$ cat src/rtl/mem_arbiter_pkg.sv
// Shared types and constants for the two-port memory arbiter.
// State encoding, port indices and legal memory-latency range.
package mem_arbiter_pkg;

  typedef enum logic [1:0] {
    StIdle  = 2'd0,
    StIssue = 2'd1,
    StWait  = 2'd2,
    StResp  = 2'd3
  } state_e;

  localparam logic PORT_CPU = 1'b0;
  localparam logic PORT_LDR = 1'b1;

  localparam int unsigned MEM_LAT_MIN = 1;
  localparam int unsigned MEM_LAT_MAX = 8;
  // Wide enough to hold MEM_LAT_MAX-1.
  localparam int unsigned CNT_W = 3;

  function automatic logic [1:0] port_onehot(input logic port);
    return (port == PORT_LDR) ? 2'b10 : 2'b01;
  endfunction

endpackage

$ cat src/rtl/mem_arbiter_rr_pick2.sv
// Combinational two-way round-robin select: on a tie the port that was not
// served last wins.
module rr_pick2
  import mem_arbiter_pkg::*;
(
  input  logic [1:0] req,
  input  logic       last,
  output logic       valid,
  output logic       idx
);

  always_comb begin
    valid = |req;
    if (req == 2'b11) begin
      idx = ~last;
    end else begin
      idx = req[PORT_LDR];
    end
  end

endmodule

$ cat src/rtl/mem_arbiter.sv
// Shares one single-port memory between the CPU (port 0) and the loader (port 1).
// One latched transaction at a time: IDLE -> ISSUE -> WAIT x MEM_LAT -> RESP.
module mem_arbiter
  import mem_arbiter_pkg::*;
#(
  parameter int unsigned AW      = 12,
  parameter int unsigned DW      = 16,
  parameter int unsigned MEM_LAT = 1
) (
  input  logic          clk,
  input  logic          reset,
  input  logic [1:0]    req,
  input  logic [1:0]    we,
  input  logic [AW-1:0] addr0,
  input  logic [AW-1:0] addr1,
  input  logic [DW-1:0] wdata0,
  input  logic [DW-1:0] wdata1,
  output logic [1:0]    gnt,
  output logic [1:0]    ack,
  output logic [DW-1:0] rdata,
  output logic          mem_en,
  output logic          mem_we,
  output logic [AW-1:0] mem_addr,
  output logic [DW-1:0] mem_wdata,
  input  logic [DW-1:0] mem_rdata,
  output logic          busy
);

  if (MEM_LAT < MEM_LAT_MIN || MEM_LAT > MEM_LAT_MAX) begin : g_lat_check
    $error("mem_arbiter: MEM_LAT must be within 1..8");
  end

  localparam logic [CNT_W-1:0] CntLoad = CNT_W'(MEM_LAT - 1);

  state_e            state_q, state_d;
  logic              port_q, we_q, last_q;
  logic [AW-1:0]     addr_q;
  logic [DW-1:0]     wdata_q, rdata_q;
  logic [CNT_W-1:0]  cnt_q;
  logic              pick_valid, pick_idx;

  rr_pick2 u_pick (
    .req   (req),
    .last  (last_q),
    .valid (pick_valid),
    .idx   (pick_idx)
  );

  always_ff @(posedge clk or posedge reset) begin
    if (reset) begin
      state_q <= StIdle;
    end else begin
      state_q <= state_d;
    end
  end

  always_comb begin
    state_d = state_q;
    unique case (state_q)
      StIdle:  if (pick_valid) state_d = StIssue;
      StIssue: state_d = StWait;
      StWait:  if (cnt_q == '0) state_d = StResp;
      StResp:  state_d = StIdle;
      default: state_d = StIdle;
    endcase
  end

  // Command latch, round-robin history, latency counter and read-data register.
  always_ff @(posedge clk or posedge reset) begin
    if (reset) begin
      port_q  <= PORT_CPU;
      we_q    <= 1'b0;
      addr_q  <= '0;
      wdata_q <= '0;
      last_q  <= PORT_LDR;
      cnt_q   <= '0;
      rdata_q <= '0;
    end else begin
      if (state_q == StIdle && pick_valid) begin
        port_q  <= pick_idx;
        we_q    <= we[pick_idx];
        addr_q  <= pick_idx ? addr1 : addr0;
        wdata_q <= pick_idx ? wdata1 : wdata0;
        last_q  <= pick_idx;
      end
      if (state_q == StIssue) begin
        cnt_q <= CntLoad;
      end else if (state_q == StWait && cnt_q != '0) begin
        cnt_q <= cnt_q - CNT_W'(1);
      end
      if (state_q == StWait && cnt_q == '0 && !we_q) begin
        rdata_q <= mem_rdata;
      end
    end
  end

  always_comb begin
    busy      = (state_q != StIdle);
    gnt       = busy ? port_onehot(port_q) : 2'b00;
    ack       = (state_q == StResp) ? port_onehot(port_q) : 2'b00;
    mem_en    = (state_q == StIssue);
    mem_we    = mem_en & we_q;
    mem_addr  = addr_q;
    mem_wdata = wdata_q;
    rdata     = rdata_q;
  end

endmodule
$ cat config.mk
export PLATFORM = ihp-sg13g2
export DESIGN_NAME = mem_arbiter
export DESIGN_NICKNAME = d
export VERILOG_FILES = /design/src/rtl/mem_arbiter_pkg.sv /design/src/rtl/mem_arbiter_rr_pick2.sv /design/src/rtl/mem_arbiter.sv
export SDC_FILE = /design/constraint.sdc
export NUM_CORES = 1
export LEC_CHECK = 0
export ABC_AREA = 1
export BUFFER_PORTS_ARGS = -buffer_cell sg13g2_buf_2
export CORE_UTILIZATION = 52
export CTS_BUF_LIST = sg13g2_buf_16
export DETAILED_ROUTE_END_ITERATION = 6
export GPL_TIMING_DRIVEN = 0
export HOLD_SLACK_MARGIN = 0.08
export PLACE_DENSITY = 0.87
export SLEW_MARGIN = 0
export SYNTH_ARGS = -nofsm -noshare
export SYNTH_HDL_FRONTEND = slang
export SYNTH_SLANG_ARGS = --single-unit
export TNS_END_PERCENT = 100
$ cat constraint.sdc
create_clock -name clk -period 3.95 [get_ports clk]
set_input_delay 0.395 -clock clk [delete_from_list [all_inputs] [get_ports clk]]
set_output_delay 0.395 -clock clk [all_outputs]
set_load 0.02 [all_outputs]
==> results.txt <==
Status = complete, no violations
Max_slew headroom = 0.896
Max-slew violations = 0
Largest family of logic cells by synthesized area = simple AND/OR/NAND/NOR gates
Worst path required time = 3.99 ns
Net switching power = 0.000783 W
TritonCTS Buffers = 9
Area contributors post-synth = dfrbpq_1 (54%), nand3_1 (12%), nand2_2 (6.7%), nand4_1 (6.7%), nand2_1 (4.0%)
Power Internal = 0.00176 W
Number of diodes = 0
Metal2 wire length = 7100 um
Vias in the first global route = 2701
Nets@finish = 526
DRC errors left = 0
VDD IR-drop max = 3.05 mV
Max layer used = Metal4
Worst r2r src = last_q$_DFFE_PP1P_
Die area = 16900 um2
Via count = 2708
Tap cells = 0
Sequential share of power = 0.454
First-pass GRT wire length = 19000 um
Synth area leader = dfrbpq_1
Top-area cell type share of the netlist area = 0.543
H-tree Lvls = 3
Area share of xor/xnor cells in the synthesized design = 0.00309
Mapped cell area = 4690 um2
Critical R2R Capture = mem_wdata[10]$_DFFE_PP0P_
Total clock sinks = 52
Final critical-path required period = 1.31 ns
Most frequent cells in the layout = buf_2 (131), nand3_1 (61), dfrbpq_1 (52)
Core ar. = 8580 um2
Syn Inst Count = 279
Detail Route Metal4 WL = 780 um
I/O Pins = 129
Routed Wire Length = 12700 um
Multiplexer area fraction after synthesis = 0
Final setup vio count = 0
Vias per inst = 6.02
Post-DRT Antenna Nets = 0
Total negative slack = 0 ns
CP Data Arrival Time = 1.34 ns
Worst-Margin Slew = 0.262 ns
# hold bufs at CTS = 0
Fmax = 0.766 GHz
Hold Crit Class = reg2reg
Clock Latency Late Sink = 0.16 ns
Hold_sp = cnt_q[2]$_DFFE_PP0P_
Post-synthesis sequential area ratio = 0.543
Combinational cell fraction of total power = 0.354
Switching Fraction = 0.308
Die height = 130 um
Final setup skew = 0.00364 ns
GRT Total Usage = 0.102
Placed Area = 6070 um2
Resize count post-CTS = 0
P per Cell Area = 391 nW/um2
Synth warn = 1
Simple-gate portion of the synthesized area = 0.321
Worst R2R Path Depth = 8
Post-synthesis compound-gate area fraction = 0.0387
Max-fanout violation count = 0
Pin count of the biggest net entering global routing = 9
Share of cells above drive strength 1 = 0.409
Leak = 181 nW
CP Max Fanout = 8
Setup Buffers After CTS = 0
Clock Power Share = 0.192
Syn Area/Cell = 16.8 um2
GPL Wtd Cong = 0.552
Final Instance Area = 6500 um2
Max-cap violations = 0
Metal3 WL post-DR = 4830 um
Final Hold Violating Endpoints = 0
Final worst path period share = 0.330
Hold path endpoint = cnt_q[2]$_DFFE_PP0P_
Critical path class = in2reg
Die X = 130 um
Overflow after GRT = 0
Setup crit end kind = flip-flop
Distinct cells, synth = 21
CTS tree = built
Commonest non-fill, non-tap cell in the layout = buf_2
Post-synth net total = 357
Final HPWL from detailed placement = 10200 um
Synth Register Bits = 52
DRT iter0 DRCs = 221
Starting density of the core = 0.547
Startpoint class of the critical path = input port
Min-Delay Path Depth = 2
FF-to-FF setup slack = 2.74 ns
PortBufs = 128
Area Overhead vs Synth = 38.5%
Clock buffer depth = 2
Site Rows = 24
Clock Tree Root = buf_16
Initial antenna violation count = 0
DR WL/cell = 28.2 um
DRT Pass-1 Iters = 4
Clk slew on worst S/H paths = 0.02 ns
RSZ-0062 raised after global routing = no
metrics by stage:
step | util | instances | total power, W | hold WS [ns] | setup WS [ns]
2_1_floorplan | - | 279 | 0.00169 | 0.252 | 2.44
3_3_place_gp | 0.683 | 407 | 0.00199 | 0.260 | 2.03
3_5_place_dp | 0.708 | 437 | 0.00205 | 0.268 | 2.54
4_1_cts | 0.758 | 450 | 0.00256 | 0.275 | 2.66
5_1_grt | 0.758 | 450 | 0.00266 | 0.286 | 2.58
6_report | 0.758 | 450 | 0.00254 | 0.272 | 2.64
Yosys cell counts, drive strengths merged:
master / n
xnor2: 1
nand2: 55
a21oi: 1
inv: 25
buf: 21
nand2b: 2
nand4: 29
o21ai: 19
dfrbpq: 52
nand3: 61
nor3: 3
nor2b: 1
nor2: 9
worst max-delay path: stages:
cell and delay (ns):
buf_2 0.07, buf_1 0.12, buf_1 0.20, buf_2 0.14, buf_1 0.17, nand4_1 0.17
nand3_1 0.08
power groups by stage:
stage | clock (W) | combinational, W | sequential [W]
detailed placement | 0 | 0.000896 | 0.00116
floorplan | 0 | 0.000419 | 0.00127
global placement | 0 | 0.000841 | 0.00115
finish | 0.000488 | 0.000901 | 0.00116
CTS | 0.000494 | 0.000905 | 0.00116
global route | 0.000514 | 0.000974 | 0.00118
registers in the layout, summed over array words and instances, names as in the netlist:
register   cells
state_q        2
last_q         1
mem_wdata     16
rdata         16
mem_addr      12
port_q         1
cnt_q          3
we_q           1
routing by layer:
| layer | global-route usage | vias up |
|---|---|---|
| Metal5 | 0 | - |
| Metal1 | - | 1337 |
| Metal2 | 0.283 | 1267 |
| Metal4 | 0.00551 | 0 |
| Metal3 | 0.141 | 104 |
logic make-up after synthesis:
group,count (synthesis)
compound gates,20
xor+xnor,1
buf+inv,46
flops,52
simple gates,160
worst max-delay path by stage:
| stage | from | to | slack (ns) | cells past startpoint |
|---|---|---|---|---|
| floorplan | reset | cnt_q[0]$_DFFE_PP0P_ | 2.44 | 1 |
| global placement | reset | mem_addr[9]$_DFFE_PP0P_ | 2.03 | 2 |
| detailed placement | req[1] | mem_wdata[12]$_DFFE_PP0P_ | 2.54 | 7 |
| CTS | state_q[0]$_DFFE_PP0P_ | mem_we | 2.66 | 5 |
| global route | req[1] | mem_wdata[13]$_DFFE_PP0P_ | 2.58 | 7 |
| finish | req[1] | mem_wdata[10]$_DFFE_PP0P_ | 2.64 | 7 |
area by class of cell:
cell class	count	area, um2
Inverter	25	167
Sequential cell	52	2550
Buffer	21	278
Clock buffer	9	408
Clock inverter	4	21.8
Multi-Input combinational cell	181	1700
Timing Repair Buffer	158	1380
Fill cell	393	2080
(Power assumes the default switching activity.)
